--- src/rtl/uart_pkg.sv ---
// uart_pkg: shared types and helpers for the parametrised UART receiver.
//   rx_state_t   - receiver frame FSM states
//   MIN_PRESCALE - smallest usable clocks-per-bit (needs 3 distinct samples)
//   MAX_DATA_W   - widest supported data word
//   parity()     - expected parity bit for a data word (typ 0 even, 1 odd)
package uart_pkg;

   typedef enum logic [2:0] {IDLE, START, DATA, PARITY, STOP} rx_state_t;

   localparam int MIN_PRESCALE = 4;
   localparam int MAX_DATA_W   = 9;

   // Narrower words are zero-extended by the caller, which leaves XOR unchanged.
   function automatic logic parity(input logic [MAX_DATA_W-1:0] data, input logic typ);
      return (^data) ^ typ;
   endfunction

endpackage

--- src/rtl/uart_rx_param_if.sv ---
// uart_rx_param_if: received-word ready/valid channel plus error pulses.
//   master (receiver): drives P_DATA, data_valid, par_err, stp_err, overrun
//   slave  (consumer): drives data_ready
interface uart_rx_param_if #(parameter int DATA_W = 8) ();

   logic [DATA_W-1:0] P_DATA;
   logic              data_valid;
   logic              data_ready;
   logic              par_err;
   logic              stp_err;
   logic              overrun;

   modport master (output P_DATA, data_valid, par_err, stp_err, overrun,
                   input  data_ready);
   modport slave  (input  P_DATA, data_valid, par_err, stp_err, overrun,
                   output data_ready);

endinterface

--- src/rtl/uart_rx_sampler.sv ---
// uart_rx_sampler: 2-flop synchronizer, per-bit edge counter and 3-sample
// majority vote.
//   rx_in   async serial line (idle high)
//   run     frame in progress; edge counter held at 0 otherwise
//   presc   latched clocks-per-bit P (already clamped to >= 4)
//   rxs     synchronized line
//   bit_end edge_cnt == P-1 this cycle (bit decision point)
//   vote    majority of rxs at edge_cnt P/2-1, P/2, P/2+1
module uart_rx_sampler #(
   parameter int PRESC_W = 6
) (
   input  logic               clk,
   input  logic               rst,
   input  logic               rx_in,
   input  logic               run,
   input  logic [PRESC_W-1:0] presc,
   output logic               rxs,
   output logic               bit_end,
   output logic               vote
);

   logic               sync1, sync2;
   logic [PRESC_W-1:0] edge_cnt;
   logic [PRESC_W-1:0] mid, lo, hi;
   logic               s0, s1, s2, s2_now;

   assign mid     = presc >> 1;
   assign lo      = mid - PRESC_W'(1);
   assign hi      = mid + PRESC_W'(1);
   assign rxs     = sync2;
   assign bit_end = run && (edge_cnt == presc - PRESC_W'(1));

   // With P=4 the last sample point coincides with the decision cycle, so the
   // live synced bit is used instead of the not-yet-written register.
   assign s2_now = (edge_cnt == hi) ? sync2 : s2;
   assign vote   = (s0 & s1) | (s0 & s2_now) | (s1 & s2_now);

   always_ff @(posedge clk or negedge rst) begin
      if (!rst) begin
         sync1    <= 1'b1;
         sync2    <= 1'b1;
         edge_cnt <= '0;
         s0       <= 1'b1;
         s1       <= 1'b1;
         s2       <= 1'b1;
      end else begin
         sync1 <= rx_in;
         sync2 <= sync1;
         if (!run || bit_end) edge_cnt <= '0;
         else                 edge_cnt <= edge_cnt + PRESC_W'(1);
         if (run && edge_cnt == lo)  s0 <= sync2;
         if (run && edge_cnt == mid) s1 <= sync2;
         if (run && edge_cnt == hi)  s2 <= sync2;
      end
   end

endmodule

--- src/rtl/uart_rx_param.sv ---
// uart_rx_param: parametrised UART receiver (DATA_W data bits LSB first,
// optional parity, one or two stop bits, runtime oversampling).
//   clk, rst          clock, async active-low reset
//   RX_IN             async serial line, idle high
//   PRESCALE          clocks per bit (values < 4 treated as 4)
//   PAR_EN, PAR_TYP   parity present / 0 even, 1 odd
//   STOP2             two stop bits expected
//   bus (master)      P_DATA/data_valid/data_ready holding register and
//                     par_err/stp_err/overrun one-cycle pulses
// Config inputs are latched at frame start; mid-frame changes are ignored.
module uart_rx_param
   import uart_pkg::*;
#(
   parameter int DATA_W  = 8,
   parameter int PRESC_W = 6
) (
   input  logic               clk,
   input  logic               rst,
   input  logic               RX_IN,
   input  logic [PRESC_W-1:0] PRESCALE,
   input  logic               PAR_EN,
   input  logic               PAR_TYP,
   input  logic               STOP2,
   uart_rx_param_if.master    bus
);

   rx_state_t          state;
   logic [3:0]         bit_cnt;
   logic [DATA_W-1:0]  shreg;
   logic               stop_cnt;
   logic               par_bad, stp_bad;
   logic [PRESC_W-1:0] cfg_presc;
   logic               cfg_par_en, cfg_par_typ, cfg_stop2;
   logic [PRESC_W-1:0] presc_clamped;
   logic               rxs, bit_end, vote;
   logic               last_stp_bad;

   assign presc_clamped = (PRESCALE < PRESC_W'(MIN_PRESCALE)) ? PRESC_W'(MIN_PRESCALE)
                                                               : PRESCALE;
   assign last_stp_bad  = stp_bad | ~vote;

   uart_rx_sampler #(.PRESC_W(PRESC_W)) u_sampler (
      .clk     (clk),
      .rst     (rst),
      .rx_in   (RX_IN),
      .run     (state != IDLE),
      .presc   (cfg_presc),
      .rxs     (rxs),
      .bit_end (bit_end),
      .vote    (vote)
   );

   always_ff @(posedge clk or negedge rst) begin
      if (!rst) begin
         state          <= IDLE;
         bit_cnt        <= '0;
         shreg          <= '0;
         stop_cnt       <= 1'b0;
         par_bad        <= 1'b0;
         stp_bad        <= 1'b0;
         cfg_presc      <= PRESC_W'(MIN_PRESCALE);
         cfg_par_en     <= 1'b0;
         cfg_par_typ    <= 1'b0;
         cfg_stop2      <= 1'b0;
         bus.P_DATA     <= '0;
         bus.data_valid <= 1'b0;
         bus.par_err    <= 1'b0;
         bus.stp_err    <= 1'b0;
         bus.overrun    <= 1'b0;
      end else begin
         bus.par_err <= 1'b0;
         bus.stp_err <= 1'b0;
         bus.overrun <= 1'b0;
         // A word loaded below in the same cycle overrides this clear.
         if (bus.data_valid && bus.data_ready) bus.data_valid <= 1'b0;

         case (state)
            IDLE: if (!rxs) begin
               state       <= START;
               cfg_presc   <= presc_clamped;
               cfg_par_en  <= PAR_EN;
               cfg_par_typ <= PAR_TYP;
               cfg_stop2   <= STOP2;
            end
            START: if (bit_end) begin
               if (vote) state <= IDLE;   // start glitch: silently drop
               else begin
                  state   <= DATA;
                  bit_cnt <= '0;
                  par_bad <= 1'b0;
                  stp_bad <= 1'b0;
               end
            end
            DATA: if (bit_end) begin
               shreg <= {vote, shreg[DATA_W-1:1]};
               if (bit_cnt == 4'(DATA_W-1)) begin
                  state    <= cfg_par_en ? PARITY : STOP;
                  stop_cnt <= 1'b0;
               end else begin
                  bit_cnt <= bit_cnt + 4'd1;
               end
            end
            PARITY: if (bit_end) begin
               par_bad <= (vote != parity(MAX_DATA_W'(shreg), cfg_par_typ));
               state   <= STOP;
            end
            STOP: if (bit_end) begin
               if (cfg_stop2 && !stop_cnt) begin
                  stop_cnt <= 1'b1;
                  if (!vote) stp_bad <= 1'b1;
               end else begin
                  state       <= IDLE;
                  bus.par_err <= par_bad;
                  bus.stp_err <= last_stp_bad;
                  if (!par_bad && !last_stp_bad) begin
                     if (!bus.data_valid || bus.data_ready) begin
                        bus.P_DATA     <= shreg;
                        bus.data_valid <= 1'b1;
                     end else begin
                        bus.overrun <= 1'b1;
                     end
                  end
               end
            end
            default: state <= IDLE;
         endcase
      end
   end

endmodule

--- src/flat_wrapper.sv ---
// flat-port wrapper written by rule: the top's interface ports become plain ports
module uart_rx_param_flat import uart_pkg::*;
#(
   parameter int DATA_W  = 8,
   parameter int PRESC_W = 6
)
  (clk, rst, RX_IN, PRESCALE, PAR_EN, PAR_TYP, STOP2, bus_P_DATA, bus_data_valid, bus_par_err, bus_stp_err, bus_overrun, bus_data_ready);
  uart_rx_param_if #(.DATA_W(DATA_W)) bus_i ();
  input  logic clk;
  input  logic rst;
  input  logic RX_IN;
  input  logic [PRESC_W-1:0] PRESCALE;
  input  logic PAR_EN;
  input  logic PAR_TYP;
  input  logic STOP2;
  output wire logic [$bits(bus_i.P_DATA)-1:0] bus_P_DATA;
  output wire logic [$bits(bus_i.data_valid)-1:0] bus_data_valid;
  output wire logic [$bits(bus_i.par_err)-1:0] bus_par_err;
  output wire logic [$bits(bus_i.stp_err)-1:0] bus_stp_err;
  output wire logic [$bits(bus_i.overrun)-1:0] bus_overrun;
  input wire logic [$bits(bus_i.data_ready)-1:0] bus_data_ready;
  assign bus_P_DATA = bus_i.P_DATA;
  assign bus_data_valid = bus_i.data_valid;
  assign bus_par_err = bus_i.par_err;
  assign bus_stp_err = bus_i.stp_err;
  assign bus_overrun = bus_i.overrun;
  assign bus_i.data_ready = bus_data_ready;
  uart_rx_param #(.DATA_W(DATA_W), .PRESC_W(PRESC_W)) u_core (.clk(clk), .rst(rst), .RX_IN(RX_IN), .PRESCALE(PRESCALE), .PAR_EN(PAR_EN), .PAR_TYP(PAR_TYP), .STOP2(STOP2), .bus(bus_i));
endmodule
--- config.mk ---
export PLATFORM = ihp-sg13g2
export DESIGN_NAME = uart_rx_param_flat
export DESIGN_NICKNAME = d
export VERILOG_FILES = /design/src/rtl/uart_pkg.sv /design/src/rtl/uart_rx_param_if.sv /design/src/rtl/uart_rx_sampler.sv /design/src/rtl/uart_rx_param.sv /design/src/flat_wrapper.sv
export SDC_FILE = /design/constraint.sdc
export NUM_CORES = 1
export LEC_CHECK = 0
export BUFFER_PORTS_ARGS = -buffer_cell sg13g2_buf_4
export CORE_ASPECT_RATIO = 1.25
export CORE_MARGIN = 30
export CORE_UTILIZATION = 54
export CTS_BUF_LIST = sg13g2_buf_8
export DETAILED_ROUTE_END_ITERATION = 8
export HOLD_SLACK_MARGIN = 0.03
export MAX_ROUTING_LAYER = Metal4
export PLACE_DENSITY = 0.79
export SYNTH_ARGS = -nofsm -noshare
export SYNTH_HDL_FRONTEND = slang
export SYNTH_HIERARCHICAL = 1
export SYNTH_SLANG_ARGS = --single-unit
--- constraint.sdc ---
create_clock -name clk -period 1.9 [get_ports clk]
set_input_delay 0.38 -clock clk [delete_from_list [all_inputs] [get_ports clk]]
set_output_delay 0.38 -clock clk [all_outputs]
set_load 0.005 [all_outputs]
--- ihp-sg13g2_excerpts/config.mk ---
# Some lines of ihp-sg13g2/config.mk
# A value set with ?= is a default, which the design's own settings replace.
export DONT_USE_CELLS += \
sg13g2_lgcp_1 \
sg13g2_sighold \
sg13g2_slgcp_1 \
sg13g2_dfrbp_2
export IO_PLACER_V ?= Metal2
export IO_PLACER_H ?= Metal3
export CORE_MARGIN ?= 17.5
export PLACE_DENSITY ?= 0.65
export MIN_ROUTING_LAYER    ?= Metal2
export MAX_ROUTING_LAYER    ?= Metal5
--- ihp-sg13g2_excerpts/tech.lef ---
# Some lines of ihp-sg13g2/lef/sg13g2_tech.lef
LAYER Metal2
  TYPE ROUTING ;
  DIRECTION VERTICAL ;
  PITCH 0.48 ;
  WIDTH 0.20 ;
END Metal2
LAYER Metal3
  TYPE ROUTING ;
  DIRECTION HORIZONTAL ;
  PITCH 0.42 ;
  WIDTH 0.20 ;
END Metal3
LAYER Metal4
  TYPE ROUTING ;
  DIRECTION VERTICAL ;
  PITCH 0.48 ;
  WIDTH 0.20 ;
END Metal4
LAYER Metal5
  TYPE ROUTING ;
  DIRECTION HORIZONTAL ;
  PITCH 0.42 ;
  WIDTH 0.20 ;
END Metal5
# Some lines of ihp-sg13g2/lef/sg13g2_stdcell.lef
SITE CoreSite
  CLASS CORE ;
  SIZE 0.48 BY 3.78 ;
END CoreSite
--- ihp-sg13g2_excerpts/setRC.tcl ---
# Some lines of ihp-sg13g2/setRC.tcl
# kohm/um and pF/um, for estimates until the routed wires are extracted.
set_layer_rc -layer Metal2 -resistance 2.53519E-03 -capacitance 1.69121E-04
set_layer_rc -layer Metal3 -resistance 1.54329E-03 -capacitance 1.82832E-04
set_layer_rc -layer Metal4 -resistance 6.31424E-04 -capacitance 1.66454E-04
set_layer_rc -layer Metal5 -resistance 6.84051E-04 -capacitance 8.57431E-05
set_wire_rc -signal -resistance 2.07259E-03 -capacitance 1.73072E-04
set_wire_rc -clock -resistance 2.48603E-03 -capacitance 1.44812E-04
--- ihp-sg13g2_excerpts/cells.lib ---
/* Parts of the Liberty data used for synthesis and timing (excerpt, values as in the source). It
   holds, for a selection of cell families, the type with the most instances after synthesis of run
   1. It also covers part of the worst setup path after synthesis of run 1. Some of that path's arcs
   have their delay table, with only the index points near the path's slews and loads. Of an arc's
   conditions, only those that set its delay on the path are kept. Other cells, attributes and
   tables are omitted. */
/* ihp-sg13g2/lib/sg13g2_stdcell_typ_1p20V_25C.lib */
library (sg13g2_stdcell_typ_1p20V_25C) {
  delay_model : table_lookup;
  capacitive_load_unit (1,pf);
  leakage_power_unit : "1pW";
  time_unit : "1ns";
  voltage_unit : "1V";
  nom_temperature : 25;
  nom_voltage : 1.2;
  operating_conditions (sg13g2_stdcell_typ_1p20V_25C) {
    process : 1;
    temperature : 25;
    voltage : 1.2;
  }
  lu_table_template (TIMING_DELAY_7x7ds1) {
    variable_1 : input_net_transition;
    variable_2 : total_output_net_capacitance;
  }
  cell (sg13g2_dfrbpq_1) {
    area : 48.9888;
    cell_leakage_power : 510.516;
    pin (Q) {
      direction : "output";
      function : "IQ";
    }
    pin (CLK) {
      direction : "input";
      capacitance : 0.00276968;
    }
    pin (D) {
      direction : "input";
      capacitance : 0.00141962;
    }
    pin (RESET_B) {
      direction : "input";
      capacitance : 0.00508666;
    }
    ff (IQ,IQN) {
      clear : "RESET_B'";
      clocked_on : "CLK";
      next_state : "D";
    }
  }
  cell (sg13g2_inv_1) {
    area : 5.4432;
    pin (Y) {
      direction : "output";
      function : "!(A)";
      timing () {
        related_pin : "A";
        timing_sense : negative_unate;
        timing_type : combinational;
        cell_fall (TIMING_DELAY_7x7ds1) {
          index_1 ("0.0186, 0.0966, 0.174, 0.3294, 0.6408");
          index_2 ("0.001, 0.0234");
          values ( \
            "0.0198838, 0.0721482", \
            "0.0396842, 0.11785", \
            "0.0504068, 0.151895", \
            "0.0639681, 0.20284", \
            "0.0825663, 0.278092" \
          );
        }
      }
    }
    pin (A) {
      direction : "input";
      capacitance : 0.00286745;
    }
  }
  cell (sg13g2_mux2_1) {
    area : 18.144;
    cell_leakage_power : 246.339;
    pin (X) {
      direction : "output";
      function : "(!S*A0)+(S*A1)";
      timing () {
        related_pin : "A0";
        timing_sense : positive_unate;
        timing_type : combinational;
        cell_fall (TIMING_DELAY_7x7ds1) {
          index_1 ("0.0186, 0.0966");
          index_2 ("0.001, 0.0234, 0.039");
          values ( \
            "0.0971854, 0.171616, 0.209093", \
            "0.128783, 0.204304, 0.241968" \
          );
        }
      }
    }
    pin (A0) {
      direction : "input";
      capacitance : 0.00278055;
    }
    pin (A1) {
      direction : "input";
      capacitance : 0.00288461;
    }
    pin (S) {
      direction : "input";
      capacitance : 0.00505031;
    }
  }
  cell (sg13g2_nand3_1) {
    area : 9.072;
    pin (Y) {
      direction : "output";
      function : "!(A*B*C)";
      timing () {
        related_pin : "C";
        timing_sense : negative_unate;
        timing_type : combinational;
        cell_fall (TIMING_DELAY_7x7ds1) {
          index_1 ("0.0966, 0.174, 0.3294, 0.6408");
          index_2 ("0.001, 0.0234");
          values ( \
            "0.0828929, 0.223763", \
            "0.099889, 0.250183", \
            "0.123249, 0.295429", \
            "0.153729, 0.37037" \
          );
        }
      }
    }
    pin (A) {
      direction : "input";
      capacitance : 0.00287977;
    }
    pin (B) {
      direction : "input";
      capacitance : 0.00300949;
    }
    pin (C) {
      direction : "input";
      capacitance : 0.00297917;
    }
  }
  cell (sg13g2_nor4_2) {
    area : 21.7728;
    pin (Y) {
      direction : "output";
      function : "!(A+B+C+D)";
      timing () {
        related_pin : "D";
        timing_sense : negative_unate;
        timing_type : combinational;
        cell_rise (TIMING_DELAY_7x7ds1) {
          index_1 ("0.0186, 0.0966, 0.174, 0.3294");
          index_2 ("0.001, 0.0468");
          values ( \
            "0.0622659, 0.339914", \
            "0.0865372, 0.365531", \
            "0.10441, 0.392836", \
            "0.129409, 0.45039" \
          );
        }
      }
    }
    pin (A) {
      direction : "input";
      capacitance : 0.00575888;
    }
    pin (B) {
      direction : "input";
      capacitance : 0.00571716;
    }
    pin (C) {
      direction : "input";
      capacitance : 0.00567206;
    }
    pin (D) {
      direction : "input";
      capacitance : 0.00553397;
    }
  }
  cell (sg13g2_xnor2_1) {
    area : 14.5152;
    cell_leakage_power : 194.767;
    pin (Y) {
      direction : "output";
      function : "!(A^B)";
      timing () {
        related_pin : "B";
        timing_sense : positive_unate;
        timing_type : combinational;
        when : "A";
        cell_fall (TIMING_DELAY_7x7ds1) {
          index_1 ("0.0186, 0.0966, 0.174");
          index_2 ("0.001, 0.0234, 0.039");
          values ( \
            "0.0719399, 0.16319, 0.226812", \
            "0.103958, 0.197621, 0.261463", \
            "0.124748, 0.219568, 0.283388" \
          );
        }
      }
    }
    pin (A) {
      direction : "input";
      capacitance : 0.00562179;
    }
    pin (B) {
      direction : "input";
      capacitance : 0.00508831;
    }
  }
}
---- After elaboration in Yosys (flattened, before gate mapping) ----
Cells that the tools add are included.
storage, ports and cells
  bits in read-only memories .............. 0
  memories kept ........................... 0
  memory bits (writable) .................. 0
  bits in latches ......................... 0
  output and inout port bits .............. 12
  word-level logic and storage cells ...... 135
  bits of input ports ..................... 13
  flip-flop bits (word level) ............. 50
operators by class
  mux-type cells .......................... 48
  shift-type cells ........................ 0
  eq/ne operators ......................... 21
  divide/modulo/power cells ............... 0
  multiply operators ...................... 0
  bitwise gates (word level) .............. 10
  magnitude comparators ................... 1
  reductions and logical operators ........ 29
  add/subtract/negate cells ............... 5
operators by type and width
  cell                   count
  $mux W1                28
  $mux W3                8
  $eq A6 B6 Y1           3
  $ne A2 B2 Y1 const B   9
  $mux W4                4
  $pmux W3 S5            1
  $reduce_and A5 Y1      3
  $mux W6                2
  $reduce_xor A9 Y1      1
  $pmux W4 S2            1
  $reduce_bool A2 Y1     4
  $logic_and A1 B1 Y1    7
  $reduce_and A7 Y1      1
  $add A5 B1 Y6 const B  1
  $add A6 B1 Y6 const B  1
  $eq A3 B2 Y1 const B   2
  $eq A6 B5 Y1           1
  $lt A6 B3 Y1 const B   1
  $pmux W1 S2            3
  $reduce_and A6 Y1      1
  $sub A5 B1 Y6 const B  1
  $sub A6 B1 Y6 const B  1
  $logic_not A1 Y1       5
  $add A4 B1 Y4 const B  1
  other kinds (15)       24

---- Logic depth before layout (Yosys ltp) ----
Gate-level depths: netlist of run 1.
  depth in word-level cells ............... 14
  mapped depth ............................ 12
  gate-level depth less buffers ........... 10

---- By module ----
Netlist of run 1, hierarchy kept.
by module, submodules not included
  module           instances  seq. area each (µm²)  cells each  area each (µm²)
  uart_rx_param    1          1910.6                155         3231.4
  uart_rx_sampler  1          538.9                 111         1752.6

---- Least setup slack after synthesis of run 1 ----
No wires, ideal clock.
  path type ............................... reg2reg
  start ................................... register u_core.cfg_presc[2]
  end ..................................... register u_core.bit_cnt[1]
  path buffers ............................ 1
  library setup time ...................... 117 ps
  arrival ................................. 1812 ps
  clock period less this slack ............ 1929 ps
  data required time ...................... 1783 ps
  stages on the path, launching flop included .. 12
  path slack .............................. -29 ps
  cells stage by stage .................... dfrbpq_1 > inv_1 > buf_8 > nor4_1 > mux2_1 > mux2_1 > nor4_2 > inv_1 > nor4_2 > nand3_1 > xnor2_1 > and2_1
on the way
  elaborated cells between the ends (all ways) .. 14
  classes of those cells .................. 2 x add/sub; 5 x eq/ne; 1 x mux; 4 x bitwise; 2 x reduce/logical
RTL lines
  element                                 RTL line               source
  start: declaration                      uart_rx_param.sv:32    logic [PRESC_W-1:0] cfg_presc;
  start signal: assignment                uart_rx_param.sv:61    cfg_presc <= PRESC_W'(MIN_PRESCALE);
  start signal: assignment                uart_rx_param.sv:80    cfg_presc <= presc_clamped;
  $sub A6 B1 Y6 (*)                       uart_rx_sampler.sv:31  assign bit_end = run && (edge_cnt == presc - PRESC_W'(1));
  $eq A6 B6 Y1 (*)                        uart_rx_sampler.sv:31
  $logic_and A1 B1 Y1 (*)                 uart_rx_sampler.sv:31
  net u_core.bit_end                      uart_rx_param.sv:35    logic rxs, bit_end, vote;
  $ne A2 B2 Y1 (no source line)           --
  $reduce_and A5 Y1 (no source line) (*)  --
  end signal: assignment                  uart_rx_param.sv:100   bit_cnt <= bit_cnt + 4'd1;
  end: declaration                        uart_rx_param.sv:28    logic [3:0] bit_cnt;
Mark *: on every way through the listed nets, which the timed path passes. The rest lies on a longest branch.
A chain may end at the register's enable or synchronous reset.

---- Worst setup path after layout of run 1 ----
  start ................................... register u_core.cfg_presc[3]
  end ..................................... register u_core/bus.P_DATA[3] (netlist name)
on the way
  longest elaborated chain between the ends .. 11
  elaborated cells between the ends (all ways) .. 15
  classes of those cells .................. 2 x add/sub; 2 x eq/ne; 1 x mux; 6 x bitwise; 4 x reduce/logical
RTL lines
  element                                 RTL line               source
  $add A5 B1 Y6 (*)                       uart_rx_sampler.sv:29  assign hi = mid + PRESC_W'(1);
  $eq A6 B6 Y1 (*)                        uart_rx_sampler.sv:35  assign s2_now = (edge_cnt == hi) ? sync2 : s2;
  $mux W1 (*)                             uart_rx_sampler.sv:35
  $and A1 B1 Y1                           uart_rx_sampler.sv:36  assign vote = (s0 & s1) | (s0 & s2_now) | (s1 & s2_now);
  $or A1 B1 Y1                            uart_rx_sampler.sv:36
  $or A1 B1 Y1 (*)                        uart_rx_sampler.sv:36
  net u_core.vote                         uart_rx_param.sv:35
  $not A1 Y1 (*)                          uart_rx_param.sv:40    assign last_stp_bad = stp_bad | ~vote;
  $or A1 B1 Y1 (*)                        uart_rx_param.sv:40
  $logic_not A1 Y1 (*)                    uart_rx_param.sv:115   if (!par_bad && !last_stp_bad) begin
  $logic_and A1 B1 Y1 (*)                 uart_rx_param.sv:115
  $reduce_and A5 Y1 (no source line) (*)  --
Marks and branches as above.

---- Use of the excerpt's cells after synthesis of run 1 ----
cells by type
  cell type         count  area of all instances (µm²)
  dfrbpq_1          50     2449.4
  mux2_1            31     562.5
  xnor2_1           18     261.3
  inv_1             15     81.6
  nand3_1           8      72.6
  nor4_2            3      65.3
  other types (28)  141    1491.3
  total             266    4984.0

---- Worst setup path after synthesis of run 1, arc by arc ----
No wires, ideal clock.
start of the path
  path type ............................... reg2reg
  launch clock arrival .................... 0.0000 ns
arc by arc
  cell type  arc       transitions   input slew (ns)  fanout  load (pF)  cell delay (ns)
  dfrbpq_1   CLK -> Q  rise -> rise  0.0000           1       0.0029     0.1529
  inv_1      A -> Y    rise -> fall  0.0245           2       0.0117     0.0473
  buf_8      A -> X    fall -> fall  0.0424           9       0.0284     0.0841
  nor4_1     D -> Y    fall -> rise  0.0269           1       0.0051     0.1232
  mux2_1     S -> X    rise -> fall  0.1513           1       0.0027     0.1921
  mux2_1     A0 -> X   fall -> fall  0.0350           1       0.0057     0.1196
  nor4_2     B -> Y    fall -> rise  0.0437           13      0.0392     0.3443
  inv_1      A -> Y    rise -> fall  0.3833           3       0.0117     0.1382
  nor4_2     D -> Y    fall -> rise  0.1046           7       0.0317     0.2759
  nand3_1    C -> Y    rise -> fall  0.3237           1       0.0051     0.1535
  xnor2_1    B -> Y    fall -> fall  0.0939           1       0.0025     0.1090
  and2_1     B -> X    fall -> fall  0.0382           1       0.0014     0.0716
at the end point
  arrival ................................. 1.8117 ns
  data required time ...................... 1.7832 ns
  path slack .............................. -0.0286 ns

==> metrics.csv, run 1 <==
stage;metric;value;unit
synth;syn_area;4980;um2
critical_path;worstSetupPathType;reg2reg;
min_path;hold_class;reg2reg;
critical_path;path_cells;buf_1, or4_2, nand4_1, and4_1, nor3_1, nor2b_2, nand3b_1, nand2b_1, buf_2, mux2_1;
synth;synth_top_cell_by_area;dfrbpq_1;
critical_path;start_kind;flop;
sta;slew_violations;0;
sta;fanout_violations;0;
place;dpl.hpwl;6140;um
place;gp_congestion;0.619;
critical_path;crit_family;simple AND/OR/NAND/NOR gates;
critical_path;cp_max_fo;8;
die;tap_cells;0;
sta;min_period_over_period;93.5;%
clock_tree;cts_buffers;9;
routing;wl_metal3;3150;um
routing;vias_per_cell;6.29;
die;die_h;167;um
routing;post_drt_wl_per_cell;24.0;um
sta;worst-slew-pin-transition;340;ps
final_layout;mostFrequentLayoutCells;47 x dfrbpq_1, 31 x mux2_1, 30 x buf_1;
final_layout;num_antenna_cells;0;
final_layout;layout_commonest_cell;dfrbpq_1;
routing;wirelength;7780;um
routing;route.detailed.drc;0;
global_routing;first_global_vias;2088;
final_layout;nets;332;
global_routing;overflow;0;
routing;antenna_left;0;
flow_run;maxCapViolCount;0;
routing;drt_iter0_drc;112;
synth;synth-seq-area-share;49.1;%
routing;wl_metal2;4440;um
sta;setup_violations;0;
synth;ys_seq_elements;50;
final_layout;drive_gt1_share;14.2;%
global_routing;grt_pass1_wl;12700;um
sta;fmax;563;MHz
critical_path;regToRegSetupSlack;120;ps
routing;vias;2039;
sta;whs;193;ps
synth;yosys_warnings;5;
global_routing;track_usage;6.21;%
critical_path;arrival;1830;ps
routing;metal4_length;189;um
clock_tree;htreeDepth;3;
synth;synth_compound_area_share;5.75;%
sta;period_minus_slack;1780;ps
global_routing;grt_max_degree;9;
die;die_area;24400;um2
die;rows;28;
sta;finalClockSkew;3.43;ps
synth;synth_comb_area_leader;simple AND/OR/NAND/NOR gates;
pwr;finalPower;3320;uW
die;io_pins;25;
pwr;vdd_ir_drop_max;0.00566;V
synth;ys_top_cells_by_area;dfrbpq_1 49%, mux2_1 11%, xnor2_1 5.2%, o21ai_1 3.1%, nand2b_1 2.4%;
synth;synth_cells;266;
synth;muxShareOfSynthArea;11.3;%
final_layout;areaGrowthSynthToFinish;12.4;%
final_layout;design_area;5600;um2
clock_tree;cts_tree;done;
clock_tree;path_clk_slew;30;ps
critical_path;slowest_delay;220;ps
routing;dr.pass1.iters;4;
place;io_buffers;24;
clock_tree;cts_buffer_depth;2;
sta;tns;0;ps
clock_tree;clk_latency;170;ps
sta;maxSlewHeadroom;86.4;%
critical_path;endpoint_kind;flop;
synth;synth_nets;279;
critical_path;cp_num_buf_inv;2;
clock_tree;clkSinkCount;50;
sta;hold_viol_final;0;
synth;ys_types;34;
critical_path;cp_slowest_cell;dfrbpq_2;
synth;netlist.area_leader.share;49.1;%
global_routing;antenna_found_initial;0;
die;start_util;55.1;%
pwr;power_density;592;nW/um2
synth;synth_xor_area_share;6.99;%
critical_path;required;1950;ps
pwr;p_leak;0.247;uW
die;fp.dieW;146;um
synth;synth-simple-area-share;20.8;%
die;core;9040;um2
place;placed_area;5310;um2
final_layout;layout.cells.non_filler;324;
clock_tree;ctsRootBufferMaster;buf_8;
place;dp_cells;304;
status;status;finished, final reports clean;
synth;synth_area_per_cell;18.7;um2
## final timing paths
kind	start	end	cells past startpoint
worst min-delay path	u_core/u_sampler/sync1$_DFF_PN1_	u_core/u_sampler/rxs$_DFF_PN1_	0
worst max-delay path	u_core/cfg_presc[3]$_DFFE_PN0P_	u_core/bus.P_DATA[3]$_DFFE_PN0P_	10
worst max register to register	u_core/cfg_presc[3]$_DFFE_PN0P_	u_core/bus.P_DATA[3]$_DFFE_PN0P_	10
max in group asynchronous	rst	u_core/shreg[0]$_DFFE_PN0P_	3
min in group asynchronous	rst	u_core/state[1]$_DFFE_PN0P_	1
worst min register to register	u_core/u_sampler/sync1$_DFF_PN1_	u_core/u_sampler/rxs$_DFF_PN1_	0
## cells in the mapped netlist, drive strengths merged
master	count
a21o	1
a21oi	8
a221oi	1
a22oi	3
and2	4
and4	2
buf	13
dfrbpq	50
inv	15
mux2	31
nand2	14
nand2b	13
nand3	8
nand3b	5
nand4	10
nor2	12
nor2b	7
nor3	9
nor4	6
o21ai	17
or2	2
or3	6
or4	5
xnor2	18
xor2	6
## cell families after synthesis
kind of cell	count (synthesis)
flops	50
xor+xnor	24
buf+inv	28
simple gates	103
mux	31
compound gates	30
## power breakdown
group	total [uW]	switching (uW)	internal [uW]
combinational	924	471	453
sequential	1780	121	1660
clock	612	253	359
## per-stage QoR
step	util, %	setup slack, ps
after floorplan	-	-17.1
after global placement	58.7	120
after detailed placement	58.7	30.0
after CTS	61.5	10.9
after global routing	61.9	-1.15
final	61.9	124
## sequential cells by signal, indices dropped and copies added (netlist names)
register / flops
u_core/bus.P_DATA: 8
u_core/shreg: 8
u_core/cfg_presc: 6
u_core/u_sampler/edge_cnt: 6
u_core/bit_cnt: 4
u_core/state: 3
u_core/bus.data_valid: 1
u_core/bus.overrun: 1
u_core/bus.par_err: 1
u_core/bus.stp_err: 1
u_core/cfg_par_en: 1
u_core/cfg_par_typ: 1
u_core/cfg_stop2: 1
u_core/par_bad: 1
u_core/stop_cnt: 1
u_core/stp_bad: 1
u_core/u_sampler/rxs: 1
u_core/u_sampler/s0: 1
u_core/u_sampler/s1: 1
u_core/u_sampler/s2: 1
u_core/u_sampler/sync1: 1
## what timing repair did
action | in CTS | in global routing
setup endpoints to repair | 1 | 14
endpoints found under the hold margin | 0 | 0
hold buffers | 0 | 0
pin swaps | 1 | 7
setup buffers | 0 | 4
gates resized for setup | 0 | 4
## cell type report
type                    instances  area (um2)
fillers                       471        3440
clock buffers                   9         212
flip-flops and latches         50        2450
inverters                      15        83.5
clock inverters                 7        38.1
multi-input cells             188        2240
repair buffers                 55         575
## per-layer routing
layer / vias to the layer above / GRT usage, % / part of all wire, %
Metal5: - / - / 0
Metal4: 0 / 0 / 2.4
Metal3: 40 / 6.65 / 41
Metal2: 913 / 11.8 / 57
Metal1: 1086 / - / -
No activity file was read; power rests on OpenSTA's default activity.
==> inputs of run 2 (changes only) <==
Settings changed: PLACE_DENSITY 0.79 to 0.76, SKIP_LAST_GASP set to 1.
Clock period 1.9 ns to 2 ns, I/O delays scaled along.
==> run 2 against run 1 <==
Against the previous run:
- clock skew rose by 0.82 ps
- maximum frequency fell by 6.7%
- highest routed layer unchanged
- first-iteration DRC count fell by 1.8%
- critical path type unchanged
- critical endpoint is now u_core/bus.P_DATA[0]$_DFFE_PN0P_
- total power fell by 5.9%
- non-clock buffer count fell by 3
- via count fell by 2.1%
- sequential power fell by 5%
- register-to-register slack got worse by 30 ps
==> metrics.csv, run 2 (synthesized netlist as in run 1, its figures left out) <==
stage;metric;value;unit;change
clock_tree;cts_buffers;9;;unchanged
sta;whs;193;ps;about the same
critical_path;worstSetupPathType;reg2reg;;unchanged
pwr;p_leak;0.249;uW;was 0.247 uW
global_routing;track_usage;6.11;%;was 6.21%
global_routing;first_global_vias;1947;;was 2088
clock_tree;clk_latency;180;ps;was 170 ps
sta;worst-slew-pin-transition;411;ps;was 340 ps
routing;dr.pass1.iters;4;;unchanged
critical_path;cp_max_fo;8;;unchanged
sta;slew_violations;0;;unchanged
critical_path;endpoint_kind;flop;;unchanged
sta;period_minus_slack;1900;ps;was 1780 ps
critical_path;arrival;1950;ps;was 1830 ps
die;rows;28;;unchanged
sta;min_period_over_period;95.2;%;was 93.5%
sta;maxSlewHeadroom;83.6;%;was 86.4%
global_routing;antenna_found_initial;0;;unchanged
final_layout;layout_commonest_cell;dfrbpq_1;;unchanged
place;placed_area;5300;um2;was 5310 um2
die;core;9040;um2;unchanged
routing;drt_iter0_drc;110;;was 112
routing;route.detailed.drc;0;;unchanged
pwr;finalPower;3120;uW;was 3320 uW
routing;post_drt_wl_per_cell;23.8;um;was 24.0 um
sta;setup_violations;0;;unchanged
global_routing;grt_pass1_wl;12200;um;was 12700 um
sta;fanout_violations;0;;unchanged
place;dpl.hpwl;6060;um;was 6140 um
status;status;finished, final reports clean;;unchanged
critical_path;crit_family;simple AND/OR/NAND/NOR gates;;unchanged
pwr;vdd_ir_drop_max;0.00408;V;was 0.00566 V
sta;hold_viol_final;0;;unchanged
critical_path;cp_num_buf_inv;1;;was 2
die;fp.dieW;146;um;unchanged
critical_path;cp_slowest_cell;dfrbpq_1;;was dfrbpq_2
sta;setup_slack;96.9;ps;was 124 ps
critical_path;start_kind;flop;;unchanged
sta;finalClockSkew;4.25;ps;was 3.43 ps
critical_path;slowest_delay;280;ps;was 220 ps
clock_tree;cts_tree;done;;unchanged
min_path;hold_class;reg2reg;;unchanged
final_layout;num_antenna_cells;0;;unchanged
final_layout;largestRegisters;u_core/bus.P_DATA (8), u_core/shreg (8);;unchanged
clock_tree;path_clk_slew;30;ps;about the same
final_layout;design_area;5570;um2;was 5600 um2
die;io_pins;25;;unchanged
die;tap_cells;0;;unchanged
global_routing;overflow;0;;unchanged
final_layout;fill_cells;464;;was 471
routing;vias_per_cell;6.24;;was 6.29
global_routing;grt_max_degree;9;;unchanged
clock_tree;ctsRootBufferMaster;buf_8;;unchanged
routing;vias;1997;;was 2039
clock_tree;cts_buffer_depth;2;;unchanged
die;die_area;24400;um2;unchanged
clock_tree;htreeDepth;3;;unchanged
routing;wirelength;7620;um;was 7780 um
clock_tree;clkSinkCount;50;;unchanged
critical_path;path_cells;xor2_1, or4_2, nand4_1, and4_1, nor3_1, nor2b_1, nand3b_1, nand2b_1, buf_2, mux2_1;;was buf_1, or4_2, nand4_1, and4_1, nor3_1, nor2b_2, nand3b_1, nand2b_1, buf_2, mux2_1
flow_run;maxCapViolCount;0;;unchanged
final_layout;layout.cells.non_filler;320;;was 324
critical_path;required;2050;ps;was 1950 ps
place;io_buffers;24;;unchanged
sta;fmax;525;MHz;was 563 MHz
final_layout;drive_gt1_share;13.8;%;was 14.2%
die;start_util;55.1;%;unchanged
final_layout;nets;329;;was 332
place;post-place-ws;36.1;ps;was 30.0 ps
routing;antenna_left;0;;unchanged
final_layout;areaGrowthSynthToFinish;11.7;%;was 12.4%
pwr;power_density;561;nW/um2;was 592 nW/um2
final_layout;mostFrequentLayoutCells;50 x dfrbpq_1, 31 x mux2_1, 24 x buf_4, 24 x buf_1, 21 x inv_1;;was 47 x dfrbpq_1, 31 x mux2_1, 30 x buf_1
die;die_h;167;um;unchanged
place;dp_cells;303;;was 304
place;gp_congestion;0.626;;was 0.619
clock_tree;holdBufCountCts;0;;unchanged
-- run 2: cell types whose count changed in the layout (fill, tap and decap cells not counted), sizes merged --
cell / before / now
buf: 64 / 61
inv: 22 / 21
-- run 2: where the power goes --
group / internal (uW) / switching [uW]
clock: 340 / 245
combinational: 418 / 428
sequential: 1570 / 119
-- run 2: final cells by class --
type | instances | area [um2] | area share (%)
Clock inverter | 6 | 32.7 | 0.587
Inverter | 15 | 81.6 | 1.47
Clock buffer | 9 | 212 | 3.81
Multi-Input combinational cell | 188 | 2230 | 40.1
Sequential cell | 50 | 2450 | 44.0
Timing Repair Buffer | 52 | 559 | 10.0
-- run 2: final timing paths --
check,from,end,slack (ps),cells past startpoint
max,u_core/cfg_presc[4]$_DFFE_PN0P_,u_core/bus.P_DATA[0]$_DFFE_PN0P_,100,10
min,u_core/u_sampler/sync1$_DFF_PN1_,u_core/u_sampler/rxs$_DFF_PN1_,190,0
max reg2reg,u_core/cfg_presc[4]$_DFFE_PN0P_,u_core/bus.P_DATA[0]$_DFFE_PN0P_,100,10
min reg2reg,u_core/u_sampler/sync1$_DFF_PN1_,u_core/u_sampler/rxs$_DFF_PN1_,190,0
max in group asynchronous,rst,u_core/shreg[6]$_DFFE_PN0P_,1090,3
min in group asynchronous,rst,u_core/u_sampler/edge_cnt[4]$_DFF_PN0_,420,1
-- run 2: metal layers --
| layer | track usage, % | wire [um] |
|---|---|---|
| Metal5 | - | 0 |
| Metal4 | 0 | 166 |
| Metal3 | 6.38 | 3110 |
| Metal2 | 11.9 | 4350 |
-- run 2: what timing repair did --
item | CTS | global route
setup buffers | 0 | 2
resized for setup | 0 | 3
endpoints found under the setup margin | 0 | 9
-- run 2: per-stage QoR --
stage          TNS (ps)  util [%]
2_1_floorplan         0         -
3_3_place_gp          0      58.6
3_5_place_dp          0      58.6
4_1_cts               0      61.3
5_1_grt           -6.99      61.6
6_report              0      61.6
==> inputs of run 3 (changes only) <==
Settings changed: CORE_ASPECT_RATIO 1.25 to not set.
==> run 3 against run 2 <==
Against the previous run:
- clock skew down 1.9 ps
- clock power down 1%
- global-route usage down 0.051 points
- cell count down 0.94%
- clock-buffer cell count unchanged
- setup slack worse by 8.2 ps
- flip-flop and latch count unchanged
- sequential power about the same
- worst hold slack better by 3.6 ps
- sequential share of layout area up 0.072 points
- largest power group unchanged
- highest routed layer unchanged
==> metrics.csv, run 3 (synthesized netlist as in run 1, its figures left out) <==
stage;metric;value;unit;change
global_routing;overflow;0;;unchanged
die;die_h;156;um;was 167 um
sta;setup_violations;0;;unchanged
sta;min_period_over_period;95.6;%;was 95.2%
clock_tree;holdBufCountCts;0;;unchanged
die;io_pins;25;;unchanged
die;rows;25;;was 28
status;status;finished, final reports clean;;unchanged
global_routing;track_usage;6.06;%;was 6.11%
routing;wirelength;7630;um;was 7620 um
pwr;vdd_ir_drop_max;0.00558;V;was 0.00408 V
final_layout;mostFrequentLayoutCells;50 x dfrbpq_1, 31 x mux2_1, 24 x buf_4;;was 50 x dfrbpq_1, 31 x mux2_1, 24 x buf_4, 24 x buf_1, 21 x inv_1
sta;maxSlewHeadroom;85.3;%;was 83.6%
global_routing;first_global_vias;2019;;was 1947
die;die_area;24400;um2;about the same
critical_path;cp_num_buf_inv;0;;was 1
flow_run;maxCapViolCount;0;;unchanged
final_layout;layout_commonest_cell;dfrbpq_1;;unchanged
die;core;9030;um2;was 9040 um2
final_layout;areaGrowthSynthToFinish;11.5;%;was 11.7%
die;start_util;55.2;%;was 55.1%
clock_tree;path_clk_slew;30;ps;about the same
sta;hold_viol_final;0;;unchanged
min_path;hold_class;reg2reg;;unchanged
critical_path;arrival;1960;ps;was 1950 ps
sta;finalClockSkew;2.31;ps;was 4.25 ps
critical_path;required;2050;ps;about the same
critical_path;cp_max_fo;8;;unchanged
sta;slew_violations;0;;unchanged
final_layout;nets;326;;was 329
place;gp_congestion;0.606;;was 0.626
sta;fanout_violations;0;;unchanged
clock_tree;clkSinkCount;50;;unchanged
global_routing;grt_max_degree;9;;unchanged
routing;dr.pass1.iters;4;;unchanged
final_layout;layout.cells.non_filler;317;;was 320
routing;antenna_left;0;;unchanged
routing;vias_per_cell;6.28;;was 6.24
routing;drt_iter0_drc;92;;was 110
critical_path;endpoint_kind;flop;;unchanged
sta;fmax;523;MHz;was 525 MHz
die;tap_cells;0;;unchanged
final_layout;utilization;61.6;%;about the same
clock_tree;cts_buffers;9;;unchanged
critical_path;slowest_delay;270;ps;was 280 ps
routing;vias;1990;;was 1997
place;io_buffers;24;;unchanged
clock_tree;clk_latency;170;ps;was 180 ps
place;dp_cells;299;;was 303
global_routing;antenna_found_initial;0;;unchanged
routing;route.detailed.drc;0;;unchanged
clock_tree;cts_buffer_depth;2;;unchanged
sta;period_minus_slack;1910;ps;was 1900 ps
pwr;power_density;563;nW/um2;was 561 nW/um2
routing;post_drt_wl_per_cell;24.1;um;was 23.8 um
sta;worst-slew-pin-transition;368;ps;was 411 ps
final_layout;largestRegisters;u_core/bus.P_DATA (8), u_core/shreg (8);;unchanged
die;fp.dieW;156;um;was 146 um
critical_path;worstSetupPathType;reg2reg;;unchanged
final_layout;drive_gt1_share;13.9;%;was 13.8%
place;dpl.hpwl;5800;um;was 6060 um
critical_path;start_kind;flop;;unchanged
clock_tree;ctsRootBufferMaster;buf_8;;unchanged
pwr;p_leak;0.251;uW;was 0.249 uW
critical_path;cp_slowest_cell;dfrbpq_1;;unchanged
clock_tree;htreeDepth;3;;unchanged
critical_path;path_cells;xor2_1, or4_2, nand4_1, and4_1, nor3_1, nor2b_1, nand3b_1, nand2b_2, mux2_1;;was xor2_1, or4_2, nand4_1, and4_1, nor3_1, nor2b_1, nand3b_1, nand2b_1, buf_2, mux2_1
critical_path;crit_family;simple AND/OR/NAND/NOR gates;;unchanged
final_layout;num_antenna_cells;0;;unchanged
global_routing;grt_pass1_wl;12200;um;about the same
clock_tree;cts_tree;done;;unchanged
run 3: cell types whose count changed in the layout (fill, tap and decap cells not counted):
cell / change
nand2b_1: -1
nor4_1: -1
nor4_2: +1
buf_2: -2
buf_1: -1
nand2b_2: +1
run 3: final cells by class:
cell class	count	area [um2]
clock buffers	9	212
clock inverters	6	32.7
fillers	450	3470
inverters	15	81.6
multi-input cells	188	2250
flip-flops and latches	50	2450
repair buffers	49	533
run 3: worst register-to-register path: cells and delay by family (launching register included):
family / cells / stage delay [ps]
xor+xnor: 1 / 220
flops: 1 / 270
mux: 1 / 180
simple gates: 7 / 1110
run 3: power breakdown:
group	total (uW)	switching, uW	internal, uW
clock network	578	238	340
logic	851	432	419
registers	1700	129	1570
run 3: layer usage:
metal / wire length (um) / up-vias / track usage (%)
Metal5: 0 / - / -
Metal4: 178 / 0 / 0
Metal3: 3480 / 40 / 7.26
Metal2: 3970 / 884 / 10.6
Metal1: - / 1066 / -
run 3: worst paths after layout:
check,from,end,slack (ps),cells past startpoint
min in group asynchronous,rst,u_core/shreg[0]$_DFFE_PN0P_,420,1
hold reg to reg,u_core/u_sampler/sync1$_DFF_PN1_,u_core/u_sampler/rxs$_DFF_PN1_,200,0
hold / removal,u_core/u_sampler/sync1$_DFF_PN1_,u_core/u_sampler/rxs$_DFF_PN1_,200,0
max in group asynchronous,rst,u_core/cfg_presc[1]$_DFFE_PN0P_,1050,3
setup reg to reg,u_core/cfg_presc[4]$_DFFE_PN0P_,u_core/bus.P_DATA[1]$_DFFE_PN0P_,90,9
setup / recovery,u_core/cfg_presc[4]$_DFFE_PN0P_,u_core/bus.P_DATA[1]$_DFFE_PN0P_,90,9
run 3: stage by stage:
| step | setup slack (ps) | area (um2) | power, uW | TNS, ps | hold WS, ps |
|---|---|---|---|---|---|
| 3_5_place_dp | 42.4 | 5270 | 2530 | 0 | 192 |
| 4_1_cts | 18.7 | 5520 | 3110 | 0 | 199 |
| 2_1_floorplan | 71.5 | 4980 | 2450 | 0 | 184 |
| 3_3_place_gp | 102 | 5270 | 2500 | 0 | 187 |
| 6_report | 88.7 | 5560 | 3130 | 0 | 197 |
| 5_1_grt | -28.6 | 5560 | 3280 | -112 | 202 |
run 3: what timing repair did:
item / in CTS / in global routing
resized for setup: 0 / 3
setup buffers: 0 / 3
endpoints found under the hold margin: 0 / 0
setup endpoints to repair: 0 / 8
